`config.mk`:
```
export PLATFORM = asap7
export DESIGN_NAME = bullet_ctrl_flat
export DESIGN_NICKNAME = d
export VERILOG_FILES = /design/src/rtl/game_pkg.sv /design/src/rtl/bullet_ctrl_if.sv /design/src/rtl/edge_detect.sv /design/src/rtl/bullet_ctrl.sv /design/src/flat_wrapper.sv
export SDC_FILE = /design/constraint.sdc
export NUM_CORES = 1
export LEC_CHECK = 0
export BUFFER_PORTS_ARGS = -buffer_cell BUFx2_ASAP7_75t_R
export CAP_MARGIN = 20
export CELL_PAD_IN_SITES_DETAIL_PLACEMENT = 0
export CELL_PAD_IN_SITES_GLOBAL_PLACEMENT = 2
export CORE_MARGIN = 1.2
export CORE_UTILIZATION = 39
export CORNER = BC
export DETAILED_ROUTE_END_ITERATION = 8
export GPL_TIMING_DRIVEN = 0
export HOLD_SLACK_MARGIN = 10.0
export PLACE_DENSITY_LB_ADDON = 0.25
export RECOVER_POWER = 100
export SYNTH_ARGS = -nofsm -noshare
export SYNTH_HDL_FRONTEND = slang
export SYNTH_SLANG_ARGS = --single-unit
```
`constraint.sdc`:
```
# times in ps, capacitances in fF
create_clock -name clk -period 640 [get_ports clk]
set_input_delay 128 -clock clk [delete_from_list [all_inputs] [get_ports clk]]
set_output_delay 128 -clock clk [all_outputs]
set_load 5 [all_outputs]
```
`src/rtl/game_pkg.sv`:
```
// Shared screen geometry, bullet FSM encoding and colour constants for the
// game video pipeline.
package game_pkg;

  localparam int MAX_X        = 640;
  localparam int MAX_Y        = 480;
  localparam int FRAME_TICK_Y = 481;

  localparam logic [2:0] BULLET_RGB = 3'b110;
  localparam logic [2:0] BLACK      = 3'b000;

  typedef enum logic [1:0] {
    IDLE = 2'd0,
    FLY  = 2'd1,
    COOL = 2'd2
  } bullet_state_t;

endpackage

```
`src/rtl/bullet_ctrl_if.sv`:
```
// Pixel-stream link between the sync generator / mixer and the bullet:
// scan position in, bullet position and colour contribution out.
interface bullet_ctrl_if;

  logic        video_on;
  logic [10:0] pix_x;
  logic [10:0] pix_y;
  logic [10:0] bull_x;
  logic [10:0] bull_y;
  logic        bull_on;
  logic [2:0]  rgb;

  modport master (
    output video_on, pix_x, pix_y,
    input  bull_x, bull_y, bull_on, rgb
  );

  modport slave (
    input  video_on, pix_x, pix_y,
    output bull_x, bull_y, bull_on, rgb
  );

endinterface

```
`src/rtl/edge_detect.sv`:
```
// Per-bit rise or fall detector with a configurable reset value, so that the
// first cycle after reset produces no spurious edge.
module edge_detect #(
  parameter int               WIDTH   = 1,
  parameter logic [WIDTH-1:0] RST_VAL = '0,
  parameter bit               FALL    = 1'b0
) (
  input  logic             clk,
  input  logic             reset,
  input  logic [WIDTH-1:0] d,
  output logic [WIDTH-1:0] pulse
);

  logic [WIDTH-1:0] d_q;

  always_ff @(posedge clk or negedge reset) begin
    if (!reset) d_q <= RST_VAL;
    else        d_q <= d;
  end

  assign pulse = FALL ? (d_q & ~d) : (d & ~d_q);

endmodule

```
`src/rtl/bullet_ctrl.sv`:
```
// Player bullet: launches from the ship on a fire edge, climbs once per frame,
// parks on a hit or when leaving the top edge, and renders into the pixel stream.
module bullet_ctrl
  import game_pkg::*;
#(
  parameter int BULLET_V = 4,
  parameter int BULLET_W = 2,
  parameter int BULLET_H = 6,
  parameter int COOLDOWN = 8,
  parameter int N_OBS    = 4
) (
  input  logic             clk,
  input  logic             reset,
  bullet_ctrl_if.slave     vid,
  input  logic             fire,
  input  logic [10:0]      ship_x,
  input  logic [10:0]      ship_y,
  input  logic [N_OBS-1:0] obs_state,
  output logic             active,
  output logic [7:0]       hit_count
);

  localparam int            CW        = (COOLDOWN > 0) ? $clog2(COOLDOWN + 1) : 1;
  localparam logic [CW-1:0] COOL_LOAD = CW'(COOLDOWN);
  localparam logic [10:0]   V11       = 11'(BULLET_V);
  localparam logic [10:0]   H11       = 11'(BULLET_H);
  localparam logic [10:0]   W_M1      = 11'(BULLET_W - 1);
  localparam logic [10:0]   H_M1      = 11'(BULLET_H - 1);
  localparam bullet_state_t AFTER_FLY = (COOLDOWN == 0) ? IDLE : COOL;

  bullet_state_t    state, state_next;
  logic [10:0]      pos_x, pos_y;
  logic [CW-1:0]    cool_cnt;
  logic             fire_edge;
  logic [N_OBS-1:0] obs_fall;
  logic             hit_edge;
  logic             frame_tick;
  logic             leave_fly;

  edge_detect #(.WIDTH(1), .RST_VAL(1'b0), .FALL(1'b0)) u_fire_edge (
    .clk   (clk),
    .reset (reset),
    .d     (fire),
    .pulse (fire_edge)
  );

  edge_detect #(.WIDTH(N_OBS), .RST_VAL({N_OBS{1'b1}}), .FALL(1'b1)) u_obs_edge (
    .clk   (clk),
    .reset (reset),
    .d     (obs_state),
    .pulse (obs_fall)
  );

  assign hit_edge   = |obs_fall;
  assign frame_tick = (vid.pix_y == 11'(FRAME_TICK_Y)) && (vid.pix_x == 11'd0);
  // A hit wins over a frame tick, so a coincident tick never moves the bullet.
  assign leave_fly  = hit_edge || (frame_tick && (pos_y < V11));

  always_ff @(posedge clk or negedge reset) begin
    if (!reset) state <= IDLE;
    else        state <= state_next;
  end

  always_comb begin
    state_next = state;
    case (state)
      IDLE:    if (fire_edge) state_next = FLY;
      FLY:     if (leave_fly) state_next = AFTER_FLY;
      COOL:    if (cool_cnt == '0) state_next = IDLE;
      default: state_next = IDLE;
    endcase
  end

  always_ff @(posedge clk or negedge reset) begin
    if (!reset) begin
      pos_x     <= '0;
      pos_y     <= '0;
      cool_cnt  <= '0;
      hit_count <= '0;
    end else begin
      case (state)
        IDLE: begin
          if (fire_edge) begin
            pos_x <= ship_x;
            pos_y <= (ship_y < H11) ? 11'd0 : ship_y - H11;
          end else begin
            pos_x <= '0;
            pos_y <= '0;
          end
        end
        FLY: begin
          if (leave_fly) begin
            pos_x    <= '0;
            pos_y    <= '0;
            cool_cnt <= COOL_LOAD;
            if (hit_edge && (hit_count != 8'hFF)) hit_count <= hit_count + 8'd1;
          end else if (frame_tick) begin
            pos_y <= pos_y - V11;
          end
        end
        COOL: begin
          pos_x <= '0;
          pos_y <= '0;
          if (frame_tick && (cool_cnt != '0)) cool_cnt <= cool_cnt - CW'(1);
        end
        default: begin
          pos_x <= '0;
          pos_y <= '0;
        end
      endcase
    end
  end

  always_comb begin
    active      = (state == FLY);
    vid.bull_on = active
                  && (vid.pix_x >= pos_x) && (vid.pix_x <= pos_x + W_M1)
                  && (vid.pix_y >= pos_y) && (vid.pix_y <= pos_y + H_M1);
    vid.rgb     = (vid.video_on && vid.bull_on) ? BULLET_RGB : BLACK;
  end

  assign vid.bull_x = pos_x;
  assign vid.bull_y = pos_y;

endmodule

```
`src/flat_wrapper.sv`:
```
// flat-port wrapper written by rule: the top's interface ports become plain ports
module bullet_ctrl_flat import game_pkg::*;
#(
  parameter int BULLET_V = 4,
  parameter int BULLET_W = 2,
  parameter int BULLET_H = 6,
  parameter int COOLDOWN = 8,
  parameter int N_OBS    = 4
)
  (clk, reset, fire, ship_x, ship_y, obs_state, active, hit_count, vid_video_on, vid_pix_x, vid_pix_y, vid_bull_x, vid_bull_y, vid_bull_on, vid_rgb);
  bullet_ctrl_if vid_i ();
  input  logic clk;
  input  logic reset;
  input  logic fire;
  input  logic [10:0] ship_x;
  input  logic [10:0] ship_y;
  input  logic [N_OBS-1:0] obs_state;
  output logic active;
  output logic [7:0] hit_count;
  input wire logic [$bits(vid_i.video_on)-1:0] vid_video_on;
  input wire logic [$bits(vid_i.pix_x)-1:0] vid_pix_x;
  input wire logic [$bits(vid_i.pix_y)-1:0] vid_pix_y;
  output wire logic [$bits(vid_i.bull_x)-1:0] vid_bull_x;
  output wire logic [$bits(vid_i.bull_y)-1:0] vid_bull_y;
  output wire logic [$bits(vid_i.bull_on)-1:0] vid_bull_on;
  output wire logic [$bits(vid_i.rgb)-1:0] vid_rgb;
  assign vid_i.video_on = vid_video_on;
  assign vid_i.pix_x = vid_pix_x;
  assign vid_i.pix_y = vid_pix_y;
  assign vid_bull_x = vid_i.bull_x;
  assign vid_bull_y = vid_i.bull_y;
  assign vid_bull_on = vid_i.bull_on;
  assign vid_rgb = vid_i.rgb;
  bullet_ctrl #(.BULLET_V(BULLET_V), .BULLET_W(BULLET_W), .BULLET_H(BULLET_H), .COOLDOWN(COOLDOWN), .N_OBS(N_OBS)) u_core (.clk(clk), .reset(reset), .vid(vid_i), .fire(fire), .ship_x(ship_x), .ship_y(ship_y), .obs_state(obs_state), .active(active), .hit_count(hit_count));
endmodule
```
# == Word-level counts from Yosys, hierarchy flattened ==
# Index checks and enable logic that the tools add are counted.
# totals
output_inout_bits,35
in_bits,52
reg_bits,41
# op_classes
reduce_logical,19
eq_ne,9
muxes,16
n_bitwise,4
addsub,6
n_lt_le_gt_ge,6
# ops
operator,count
11-bit two-way mux,6
11-bit one-hot mux with 2 select lines,2
11-bit greater-or-equal comparator,2
11-bit less-or-equal comparator,2
"11-bit by 3-bit less-than comparator with 1-bit output, second input constant",2
"11-bit by 3-bit subtractor with 11-bit output, second input constant",2
"11-bit by 1-bit adder with 11-bit output, second input constant",1
"11-bit by 3-bit adder with 11-bit output, second input constant",1
"11-bit by 9-bit equality test with 1-bit output, second input constant",1
11-bit logical NOT,1
1-bit logical AND,9
3-bit AND reduction,3
"8-bit by 1-bit adder with 8-bit output, second input constant",1
4-bit two-way mux,2
"2-bit by 1-bit != test with 1-bit output, second input constant",4
"8-bit != test, second input constant",1
4-bit one-hot mux with 2 select lines,1
2-bit two-way mux,3
2-bit one-hot mux with 3 select lines,1
4-bit bitwise AND,1
4-bit logical NOT,1
4-bit NOT,1
4-bit nonzero test,1
4-bit OR reduction,1
other kinds (10),10

# == Longest topological paths before layout ==
# Gate-level depths: netlist of run 1.
# depth
word_depth,7
depth_mapped,11
depth_no_buf,8

# == Modules after synthesis ==
# From an unflattened synthesis of run 1, not the netlist that was laid out.
# hier_totals
cells_unflattened,446
hier_area_um2,56.775
# modules_own_cells
mod,seq_area_each_um2,area_per_inst_um2,cells_each,instances
bullet_ctrl,13.647,54.063,434,1
edge_detect at u_core.u_obs_edge,1.516,2.143,9,1
edge_detect at u_core.u_fire_edge,0.379,0.569,3,1

# == Worst setup path before layout of run 1 ==
# OpenSTA, ideal clock, no wires.
# synth_timing
kind,input to output
from,in vid_pix_x[1]
to,out vid_rgb[2]
path_stages,10
arrival_ps,327.5
n_path_buf,2
path_slack_ps,184.5
cell_sequence,BUFx2 AO21x1 OA211x2 OR4x1 AO211x2 AO21x1 AOI221x1 AO21x1 AND4x2 BUFx2
# synth_via
elab_chain_cells,7
elab_cells_between_ends,8
classes_between,order compare (2); mux (1); reduce/logical (5)
# synth_lines
element,line,text
start: declaration,flat_wrapper.sv:21,input wire logic [$bits(vid_i.pix_x)-1:0] vid_pix_x;
11-bit greater-or-equal comparator,bullet_ctrl.sv:117,&& (vid.pix_x >= pos_x) && (vid.pix_x <= pos_x + W_M1)
1-bit logical AND,bullet_ctrl.sv:117,
1-bit logical AND (*),bullet_ctrl.sv:117,
1-bit logical AND (*) (2 in a row),bullet_ctrl.sv:118,&& (vid.pix_y >= pos_y) && (vid.pix_y <= pos_y + H_M1);
1-bit logical AND (*),bullet_ctrl.sv:119,vid.rgb = (vid.video_on && vid.bull_on) ? BULLET_RGB : BLACK;
3-bit two-way mux (*),bullet_ctrl.sv:119,
end: declaration,flat_wrapper.sv:26,output wire logic [$bits(vid_i.rgb)-1:0] vid_rgb;
# Every way passes the cells marked *; elsewhere a longest branch is shown, timed or not.

# == Final worst setup path of run 1 ==
# layout_timing
from,"reg u_core.pos_y[6], in the netlist u_core.vid.bull_y[6]"
to,out vid_rgb[2]
# layout_via
elab_chain_cells,5
elab_cells_between_ends,7
classes_between,add/sub (1); order compare (2); mux (1); reduce/logical (3)
# layout_lines
element,line,text
start: declaration,bullet_ctrl.sv:32,"logic [10:0] pos_x, pos_y;"
start signal: assignment,bullet_ctrl.sv:85,pos_y <= (ship_y < H11) ? 11'd0 : ship_y - H11;
start signal: assignment,bullet_ctrl.sv:98,pos_y <= pos_y - V11;
11-bit by 3-bit adder with 11-bit output / 11-bit greater-or-equal comparator (equally long branches),bullet_ctrl.sv:118,
11-bit less-or-equal comparator / 1-bit logical AND (equally long branches),bullet_ctrl.sv:118,
1-bit logical AND (*),bullet_ctrl.sv:118,
1-bit logical AND (*),bullet_ctrl.sv:119,
3-bit two-way mux (*),bullet_ctrl.sv:119,
# Marks and branches as above.

==> results of run 1 <==
-- cells by family (layout without fill, tap and decap cells) --
logic type | count (synthesis) | after routing | share of synthesized area (%)
AND/OR/NAND/NOR | 152 | 152 | 26.6
AO/OA/AOI/OAI | 127 | 127 | 27.1
buffers and inverters | 83 | 169 | 8.85
flip-flops | 41 | 41 | 28.0
XOR/XNOR | 27 | 27 | 7.82
adder cells (fa/ha/maj) | 6 | 6 | 1.42
other | 2 | 42 | 0.158
-- flip-flops by register name (all words and copies together), names as in the netlist --
name,cells
u_core.hit_count,8
u_core.vid.bull_x,11
u_core.vid.bull_y,11
u_core.cool_cnt,4
u_core.u_fire_edge.d_q,1
u_core.u_obs_edge.d_q,4
u_core.state,2
-- critical path, stage by stage (launching register included) --
cell	delay (ps)
DFFASRHQNx1	40
BUFx2	25
OR4x1	45
OR3x1	33
OR3x1	27
NAND3x1	17
AND4x1	27
OA211x2	22
OA31x2	22
AND4x2	26
BUFx2	13
BUFx2	18
-- cell type report --
cell class | instances | area (µm²) | share of cell area (%)
Clock inverter | 3 | 0.262 | 0.398
Buffer | 30 | 2.35 | 3.56
Tie cell | 42 | 1.84 | 2.78
Tap cell | 86 | 2.51 | 3.80
Multi-Input combinational cell | 312 | 35.0 | 53.0
Timing Repair Buffer | 78 | 5.69 | 8.62
Sequential cell | 41 | 15.5 | 23.6
Clock buffer | 5 | 0.510 | 0.773
Inverter | 53 | 2.32 | 3.51
-- report_power, final --
group / total (mW) / switching, mW / internal [mW]
registers: 0.0661 / 0.00215 / 0.0639
clock network: 0.0577 / 0.0358 / 0.0219
logic: 0.0596 / 0.0315 / 0.0281
total: 0.183 / 0.0695 / 0.114
-- layer usage --
| metal | global-route usage [%] | vias up | wire length (µm) |
|---|---|---|---|
| M7 | 0 | - | 0 |
| M6 | 0 | 0 | 0 |
| M5 | 2.51 | 0 | 55 |
| M4 | 2.18 | 55 | 111 |
| M3 | 14.2 | 240 | 591 |
| M2 | 17.3 | 2524 | 524 |
| M1 | - | 1773 | - |
-- metrics by stage --
step	utilization, %	power [mW]
final	47.8	0.183
after CTS	48.0	0.185
after global placement	47.5	0.128
after global routing	47.8	0.189
after floorplan	-	0.111
after detailed placement	47.5	0.128
-- how the worst min path moves through the flow --
stage,endpoint,slack (ps)
6_report,u_core.cool_cnt[3],38
3_3_place_gp,u_core.cool_cnt[3],38
4_1_cts,u_core.cool_cnt[3],38
5_1_grt,u_core.cool_cnt[3],39
3_5_place_dp,u_core.cool_cnt[3],38
2_1_floorplan,u_core.cool_cnt[3],36
-- cell usage in the layout (no fill, tap or decap), types with 3 or more instances in the layout --
| master | synthesis | routed |
|---|---|---|
| OR4x1 | 12 | 13 |
| XNOR2x2 | 19 | 19 |
| AOI21x1 | 6 | 6 |
| TIEHIx1 | 1 | 41 |
| OA22x2 | 4 | 4 |
| AND4x1 | 17 | 17 |
| AND5x1 | 3 | 3 |
| INVx1 | 53 | 53 |
| OAI21x1 | 12 | 12 |
| NOR2x1 | 21 | 21 |
| NAND3x1 | 4 | 4 |
| OA211x2 | 10 | 10 |
| MAJx2 | 6 | 6 |
| OR5x1 | 4 | 4 |
| AO21x1 | 30 | 30 |
| DFFASRHQNx1 | 41 | 41 |
| AO22x1 | 16 | 16 |
| XOR2x2 | 7 | 7 |
| BUFx4 | 1 | 6 |
| AO221x1 | 4 | 4 |
| OR2x2 | 11 | 11 |
| OR3x1 | 22 | 22 |
| OA31x2 | 3 | 3 |
| AND3x1 | 19 | 19 |
| AND2x2 | 12 | 12 |
| BUFx2 | 21 | 104 |
| OR3x2 | 3 | 3 |
| NAND2x1 | 15 | 15 |
| OA21x2 | 28 | 28 |
==> results.sh, run 1 <==
export IMPL_synth_area_leaders="DFFASRHQNx1 (28%), XNOR2x2 (5.5%), OA21x2 (5.1%)"
export IMPL_antennaDiodeCount=0
export IMPL_cts_path_max_buffers=2
export IMPL_status="finished clean"
export IMPL_grtUsageTotal_pct=7.40
export IMPL_die_w_um=14.3
export IMPL_die_h_um=14.3
export IMPL_drive_gt1_share_pct=41.1
export IMPL_placedCellCount=642
export IMPL_clkLatencyLatePin_ps=44
export IMPL_finalSetupViolations=0
export IMPL_cts_num_sinks=41
export IMPL_critical_path_startpoint_type="flip-flop"
export IMPL_dp_hpwl_um=1050
export IMPL_post_cts_setup_buffers=0
export IMPL_fmax_ghz=2.04
export IMPL_viasPerCell=7.06
export IMPL_path_class="flip-flop to primary output"
export IMPL_cts_clk_slew_worst_paths_ps=19
export IMPL_p_leak_nw=38.9
export IMPL_r2r_cells=8
export IMPL_pwr_density_cell_nw_per_um2=2780
export IMPL_ys_warn_count=1
export IMPL_synth_flop_cell="DFFASRHQNx1"
export IMPL_drcViolationCount=0
export IMPL_crit_reg2reg_launch="u_core.vid.bull_y[2]"
export IMPL_grt_pass1_vias=4214
export IMPL_synth_cells=438
export IMPL_yosysMostFrequentCell="INVx1"
export IMPL_fin_worst_hold_slack_ps=37.7
export IMPL_htree_num_levels=2
export IMPL_placed_cell_area_um2=65.5
export IMPL_crit_path_end_kind="primary output"
export IMPL_async_reset_ff_share_pct=100
export IMPL_crit_arrival_ps=362
export IMPL_cts_resized=0
export IMPL_core_area_um2=138
export IMPL_drv_cap=0
export IMPL_holdPathStages=1
export IMPL_wl_per_cell_um=1.97
export IMPL_syn_area_per_cell_um2=0.127
export IMPL_grt_overflow_total=0
export IMPL_synth_cell_type_count=49
export IMPL_endpoint="vid_rgb[2]"
export IMPL_fin_ws_ps=150
export IMPL_synth_top_area_share_pct=28.0
export IMPL_crit_path_start="u_core.vid.bull_y[6]"
export IMPL_reg2reg_slack_ps=379
export IMPL_hold_viol_final=0
export IMPL_instances_no_fill=650
export IMPL_gp_congestion=0.536
export IMPL_cts_inserted_buffers=5
export IMPL_synth_area_leader_cell="DFFASRHQNx1"
export IMPL_portBuffers=78
export IMPL_drt_iter0_drc=87
export IMPL_reg2reg_to="u_core.state[1]"
export IMPL_finalCriticalPeriod_ps=490
export IMPL_ios=87
export IMPL_seq_area_frac_synth_pct=28.0
export IMPL_ant_nets=0
export IMPL_timing_critical_path_fanout_max=10
export IMPL_finalMaxSlewViolations=0
export IMPL_clock_skew_ps=3.46
export IMPL_ys_ff_latch=41
export IMPL_firstDrtPassIters=3
export IMPL_critPathRequiredTime_ps=512
export IMPL_vias=4592
export IMPL_place_ws_ps=177
export IMPL_relSlewSlack_pct=51.2
export IMPL_dieArea_um2=205
export IMPL_grt_pass1_wl_um=2020
export IMPL_netlist_top_cells_count="INVx1 (53), DFFASRHQNx1 (41), AO21x1 (30)"
export IMPL_rsz0062_at_grt="false"
export IMPL_worstHoldPathType="flip-flop to flip-flop"
export IMPL_cts_root_buf="BUFx4"
export IMPL_tns_ps=0
export IMPL_fin_area_um2=66.0
export IMPL_layout_nets=615
export IMPL_routed_wl_um=1280
export IMPL_ir_drop_v=0.00103
export IMPL_syn_cell_area_um2=55.5
export IMPL_areaGrowthSynthToFinish_pct=18.8
export IMPL_rows=43
export IMPL_grt_max_degree=42
export IMPL_initial_core_util_pct=40.3
export IMPL_hold_start="u_core.cool_cnt[3]"
export IMPL_fin_crit_sh_pct=76.5
export IMPL_worst_slew_pin_slew_ps=156
export IMPL_cts_tree="built"
export IMPL_postCtsHoldBufs=0
export IMPL_n_fill_cell=765
Note: power is estimated with default switching activity, not from simulation.
==> run 2: changes to the inputs <==
--- a/config.mk
+++ b/config.mk
@@ -10,7 +10,7 @@
 export CELL_PAD_IN_SITES_DETAIL_PLACEMENT = 0
 export CELL_PAD_IN_SITES_GLOBAL_PLACEMENT = 2
 export CORE_MARGIN = 1.2
-export CORE_UTILIZATION = 39
+export CORE_UTILIZATION = 33
 export CORNER = BC
 export DETAILED_ROUTE_END_ITERATION = 8
 export GPL_TIMING_DRIVEN = 0
==> constraint.sdc (replaced) <==
# times in ps, capacitances in fF
create_clock -name clk -period 440 [get_ports clk]
set_input_delay 88 -clock clk [delete_from_list [all_inputs] [get_ports clk]]
set_output_delay 88 -clock clk [all_outputs]
set_load 5 [all_outputs]
==> run 2 against run 1 <==
Compared with the run above: count of clock-buffer cells in the layout is 1 higher; sequential cell count stayed put; die area is 15% higher; worst hold slack better by 0.49 ps; register-to-register slack worse by 200 ps; combinational power is 47% higher; sequential share of layout area is 0.33 points lower; final cell count is 2.3% higher; global-route usage is 0.50 points lower; worst setup slack worse by 140 ps; largest cell class unchanged.
==> results.sh, run 2 (synthesized netlist as in run 1, its figures left out) <==
export IMPL_finalCriticalPeriod_ps=432
export IMPL_vias=4537
export IMPL_crit_chain="BUFx6f -> OR4x2 -> OR3x1 -> OR3x1 -> NAND3x1 -> AND4x1 -> OA211x2 -> OA31x2 -> AND4x2 -> BUFx2 -> BUFx2"
export IMPL_max_stage_delay_ps=44
export IMPL_final_cell_mix="BUFx2 (102), INVx1 (53), DFFASRHQNx1 (41), TIEHIx1 (41), AO21x1 (30)"
export IMPL_ir_drop_v=0.00185
export IMPL_clock_skew_ps=2.38
export IMPL_crit_arrival_ps=344
export IMPL_crit_path_end_kind="primary output"
export IMPL_pwr_density_cell_nw_per_um2=3990
export IMPL_drcViolationCount=0
export IMPL_power_switching_mw=0.0994
export IMPL_wl_per_cell_um=2.03
export IMPL_dp_hpwl_um=1090
export IMPL_drive_gt1_share_pct=41.9
export IMPL_routed_wl_um=1350
export IMPL_drt_iter0_drc=57
export IMPL_n_fill_cell=911
export IMPL_finalSetupViolations=0
export IMPL_clkLatencyLatePin_ps=43
export IMPL_endpoint="vid_rgb[2]"
export IMPL_m3_length_um=648
export IMPL_grt_pass1_wl_um=2070
export IMPL_wl_m4_um=98
export IMPL_viasPerCell=6.82
export IMPL_fin_ws_ps=7.94
export IMPL_timing_critical_path_fanout_max=5
export IMPL_portBuffers=78
export IMPL_path_class="flip-flop to primary output"
export IMPL_critPathRequiredTime_ps=352
export IMPL_ant_nets=0
export IMPL_fin_crit_sh_pct=98.2
export IMPL_worst_slew_pin_slew_ps=153
export IMPL_initial_core_util_pct=33.9
export IMPL_layout_nets=622
export IMPL_final_common_cell="BUFx2"
export IMPL_pwr_share_clk_pct=31.2
export IMPL_p_leak_nw=40.3
export IMPL_p_int_mw=0.167
export IMPL_pwr_share_comb_pct=32.8
export IMPL_crit_path_start="u_core.vid.bull_y[6]"
export IMPL_htree_num_levels=2
export IMPL_firstDrtPassIters=3
export IMPL_dieArea_um2=236
export IMPL_rows=47
export IMPL_antennaDiodeCount=0
export IMPL_p_sw_share_pct=37.3
export IMPL_cts_num_sinks=41
export IMPL_relSlewSlack_pct=52.2
export IMPL_cts_path_max_buffers=2
export IMPL_pwr_share_seq_pct=36.0
export IMPL_grt_overflow_total=0
export IMPL_die_w_um=15.4
export IMPL_grtUsageTotal_pct=6.89
export IMPL_grt_pass1_vias=4285
export IMPL_cts_root_buf="BUFx4"
export IMPL_fmax_ghz=2.31
export IMPL_hold_viol_final=0
export IMPL_postCtsHoldBufs=0
export IMPL_die_h_um=15.4
export IMPL_worstHoldPathType="flip-flop to flip-flop"
export IMPL_tns_ps=0
export IMPL_drv_cap=0
export IMPL_cts_tree="built"
export IMPL_place_ws_ps=49.6
export IMPL_crit_reg2reg_launch="u_core.vid.bull_y[2]"
export IMPL_gp_congestion=0.539
export IMPL_critical_path_startpoint_type="flip-flop"
export IMPL_cp_slowest_cell="DFFASRHQNx1"
export IMPL_r2r_cells=8
export IMPL_totalPowerFinal_mw=0.267
export IMPL_finalMaxSlewViolations=0
export IMPL_ios=87
export IMPL_ff_latch_area_um2=15.5
export IMPL_rsz0062_at_grt="false"
export IMPL_reg2reg_to="u_core.state[1]"
export IMPL_reg2reg_slack_ps=179
export IMPL_m2_length_um=538
export IMPL_cts_clk_slew_worst_paths_ps=19
export IMPL_areaGrowthSynthToFinish_pct=20.5
export IMPL_grt_max_degree=42
export IMPL_core_area_um2=164
export IMPL_cts_inserted_buffers=5
export IMPL_multi_input_area_um2=35.0
export IMPL_status="finished clean"
[run 2: power by group through the flow]
stage | Sequential, mW | Clock (mW) | Combinational (mW)
after CTS | 0.0962 | 0.0858 | 0.0875
after global routing | 0.0963 | 0.0894 | 0.0917
after floorplan | 0.0985 | 0 | 0.0628
final | 0.0962 | 0.0832 | 0.0874
after detailed placement | 0.0990 | 0 | 0.0872
after global placement | 0.0989 | 0 | 0.0870
[run 2: how the worst min path moves through the flow]
stage	from	cells past startpoint	slack, ps	endpoint
floorplan	u_core.cool_cnt[3]	1	36	u_core.cool_cnt[3]
global placement	u_core.cool_cnt[3]	1	37	u_core.cool_cnt[3]
detailed placement	u_core.cool_cnt[3]	1	38	u_core.cool_cnt[3]
CTS	u_core.cool_cnt[3]	1	38	u_core.cool_cnt[3]
global route	u_core.cool_cnt[3]	1	39	u_core.cool_cnt[3]
finish	u_core.cool_cnt[3]	1	38	u_core.cool_cnt[3]
[run 2: critical path: cells and delay by family (launching register included)]
family                 cells  cell delay, ps
and+or+nand+nor            6             164
AOI/OAI and AO/OA          2              44
DFF                        1              44
buffers and inverters      3              48
[run 2: metal layers]
layer  track usage [%]  part of all wire (%)
M2                15.3                    40
M7                   0                     0
M5                2.28                   4.6
M6                   0                     0
M4                1.92                   7.3
M3                14.0                    48
[run 2: repair_timing]
action,CTS,global route
setup buffers,0,7
setup endpoints to repair,0,1
gates resized for setup,0,4
[run 2: metrics by stage]
stage | utilization (%) | hold WS (ps) | instance area (µm²) | std cells
floorplan | - | 36.3 | 57.3 | 478
detailed placement | 40.1 | 38.1 | 65.7 | 650
CTS | 40.6 | 38.2 | 66.5 | 658
global placement | 40.1 | 37.4 | 65.7 | 650
finish | 40.9 | 38.2 | 66.9 | 665
global route | 40.9 | 39.0 | 66.9 | 665
[run 2: cell type report]
type | instances | area share, %
Multi-Input combinational cell | 312 | 52.3
Sequential cell | 41 | 23.2
Timing Repair Buffer | 85 | 9.41
Tap cell | 94 | 4.10
Buffer | 30 | 3.66
Inverter | 53 | 3.46
Tie cell | 42 | 2.75
Clock buffer | 6 | 0.871
Clock inverter | 2 | 0.261
==> run 3: changes to the inputs <==
--- a/config.mk
+++ b/config.mk
@@ -10,7 +10,7 @@
 export CELL_PAD_IN_SITES_DETAIL_PLACEMENT = 0
 export CELL_PAD_IN_SITES_GLOBAL_PLACEMENT = 2
 export CORE_MARGIN = 1.2
-export CORE_UTILIZATION = 33
+export CORE_UTILIZATION = 36
 export CORNER = BC
 export DETAILED_ROUTE_END_ITERATION = 8
 export GPL_TIMING_DRIVEN = 0
==> constraint.sdc (replaced) <==
# times in ps, capacitances in fF
create_clock -name clk -period 430 [get_ports clk]
set_input_delay 86 -clock clk [delete_from_list [all_inputs] [get_ports clk]]
set_output_delay 86 -clock clk [all_outputs]
set_load 5 [all_outputs]
==> run 3 against run 2 <==
Compared with the run above: routed wire length down 1.6%; final cell count decreased by 0.15%; utilization rose by 4.0 points; largest power group is now the clock network.
==> results.sh, run 3 (synthesized netlist as in run 1, its figures left out) <==
export IMPL_status="finished clean"
export IMPL_dieArea_um2=220
export IMPL_die_h_um=14.8
export IMPL_drt_iter0_drc=172
export IMPL_p_leak_nw=41.1
export IMPL_rsz0062_at_grt="false"
export IMPL_die_w_um=14.8
export IMPL_cts_num_sinks=41
export IMPL_cts_tree="built"
export IMPL_dp_hpwl_um=1070
export IMPL_areaGrowthSynthToFinish_pct=21.2
export IMPL_placedCellCount=646
export IMPL_hold_path_end="u_core.cool_cnt[3]"
export IMPL_ir_drop_v=0.00181
export IMPL_antennaDiodeCount=0
export IMPL_crit_arrival_ps=334
export IMPL_utilization_pct=44.8
export IMPL_drcViolationCount=0
export IMPL_grtUsageTotal_pct=7.19
export IMPL_htree_num_levels=2
export IMPL_path_class="flip-flop to primary output"
export IMPL_critical_path_startpoint_type="flip-flop"
export IMPL_ff_latch_area_um2=15.5
export IMPL_finalMaxSlewViolations=0
export IMPL_crit_path_start="u_core.vid.bull_y[1]"
export IMPL_grt_overflow_total=0
export IMPL_clkLatencyLatePin_ps=43
export IMPL_firstDrtPassIters=4
export IMPL_grt_max_degree=42
export IMPL_grt_pass1_wl_um=2110
export IMPL_cts_path_max_buffers=2
export IMPL_crit_reg2reg_launch="u_core.vid.bull_y[2]"
export IMPL_gp_congestion=0.556
export IMPL_drv_cap=0
export IMPL_cts_clk_slew_worst_paths_ps=19
export IMPL_worst_slew_pin_slew_ps=156
export IMPL_reg2reg_to="u_core.state[1]"
export IMPL_finalSetupViolations=0
export IMPL_portBuffers=78
export IMPL_fmax_ghz=2.38
export IMPL_pwr_density_cell_nw_per_um2=4280
export IMPL_instances_no_fill=664
export IMPL_wl_per_cell_um=2.00
export IMPL_viasPerCell=6.95
export IMPL_drive_gt1_share_pct=42.2
export IMPL_initial_core_util_pct=37.0
export IMPL_multi_input_area_um2=35.0
export IMPL_worstHoldPathType="flip-flop to flip-flop"
export IMPL_ant_nets=0
export IMPL_rows=45
export IMPL_final_common_cell="BUFx2"
export IMPL_cts_inserted_buffers=5
export IMPL_holdPathStages=1
export IMPL_vias=4612
export IMPL_reg2reg_slack_ps=169
export IMPL_layout_nets=625
export IMPL_r2r_cells=8
export IMPL_clock_skew_ps=3.31
export IMPL_cts_root_buf="BUFx4"
export IMPL_final_cell_mix="BUFx2 (98), INVx1 (53), DFFASRHQNx1 (41), TIEHIx1 (41), AO21x1 (30)"
export IMPL_fin_crit_sh_pct=97.7
export IMPL_grt_pass1_vias=4321
export IMPL_finalCriticalPeriod_ps=420
export IMPL_core_area_um2=150
export IMPL_critPathRequiredTime_ps=344
export IMPL_n_fill_cell=856
export IMPL_crit_path_end_kind="primary output"
export IMPL_timing_critical_path_fanout_max=8
export IMPL_tns_ps=0
export IMPL_hold_start="u_core.cool_cnt[3]"
export IMPL_relSlewSlack_pct=51.2
export IMPL_routed_wl_um=1330
export IMPL_postCtsHoldBufs=0
export IMPL_ios=87
export IMPL_hold_viol_final=0
## run 3: worst max-delay path by stage
| stage | to | slack (ps) | depth (start not counted) |
|---|---|---|---|
| finish | vid_rgb[2] | 10 | 12 |
| global route | vid_rgb[2] | 0.5 | 12 |
| CTS | vid_rgb[2] | 0.07 | 12 |
| detailed placement | vid_rgb[2] | 41 | 11 |
| global placement | vid_rgb[2] | 43 | 11 |
| floorplan | vid_rgb[2] | 52 | 10 |
## run 3: layout make-up
cell class              count  area share [%]
inverters                  53            3.44
clock buffers               6            1.10
tie cells                  42            2.73
multi-input cells         312            51.9
flip-flops and latches     41            23.1
plain buffers              29            3.59
repair buffers             89            9.90
clock inverters             2           0.303
well taps                  90            3.90
## run 3: per-layer routing
metal	global-route usage [%]	up-vias	wire length (µm)
M3	13.9	207	620
M1	-	1793	-
M5	2.60	0	65
M2	16.8	2544	562
M4	1.70	68	79
M6	0	0	0
M7	0	-	0
## run 3: worst max-delay path, cell delays in order, from the launching register on
cell and delay, ps:
DFFASRHQNx1 45, BUFx6f 17, OA21x2 18, BUFx6f 16, OR3x1 24, OR3x1 26, NAND3x1 17, AND4x1 26
OA211x2 21, OA31x2 22, AND4x2 27, BUFx2 14, BUFx4f 15
## run 3: report_power, final
part           internal [mW]  total (mW)  switching (mW)  leakage, nW
Clock                 0.0474       0.100          0.0528        0.772
Combinational         0.0424      0.0896          0.0471         35.9
Sequential            0.0951      0.0983         0.00320         4.36
## run 3: stage by stage
step / hold slack (ps) / power [mW] / setup WS (ps) / area [µm²]
after detailed placement: 38.1 / 0.190 / 40.7 / 65.6
after global routing: 37.8 / 0.300 / 0.520 / 67.3
after floorplan: 36.3 / 0.165 / 52.1 / 57.3
final: 37.7 / 0.288 / 9.85 / 67.3
after global placement: 37.5 / 0.190 / 43.0 / 65.6
after CTS: 38.2 / 0.290 / 0.0695 / 66.9
## run 3: timing repair
| action | CTS | global route |
|---|---|---|
| setup buffers | 4 | 7 |
| endpoints found under the setup margin | 1 | 1 |
| pin swaps | 3 | 5 |
| gates resized for setup | 0 | 9 |
| endpoints found under the hold margin | 0 | 0 |
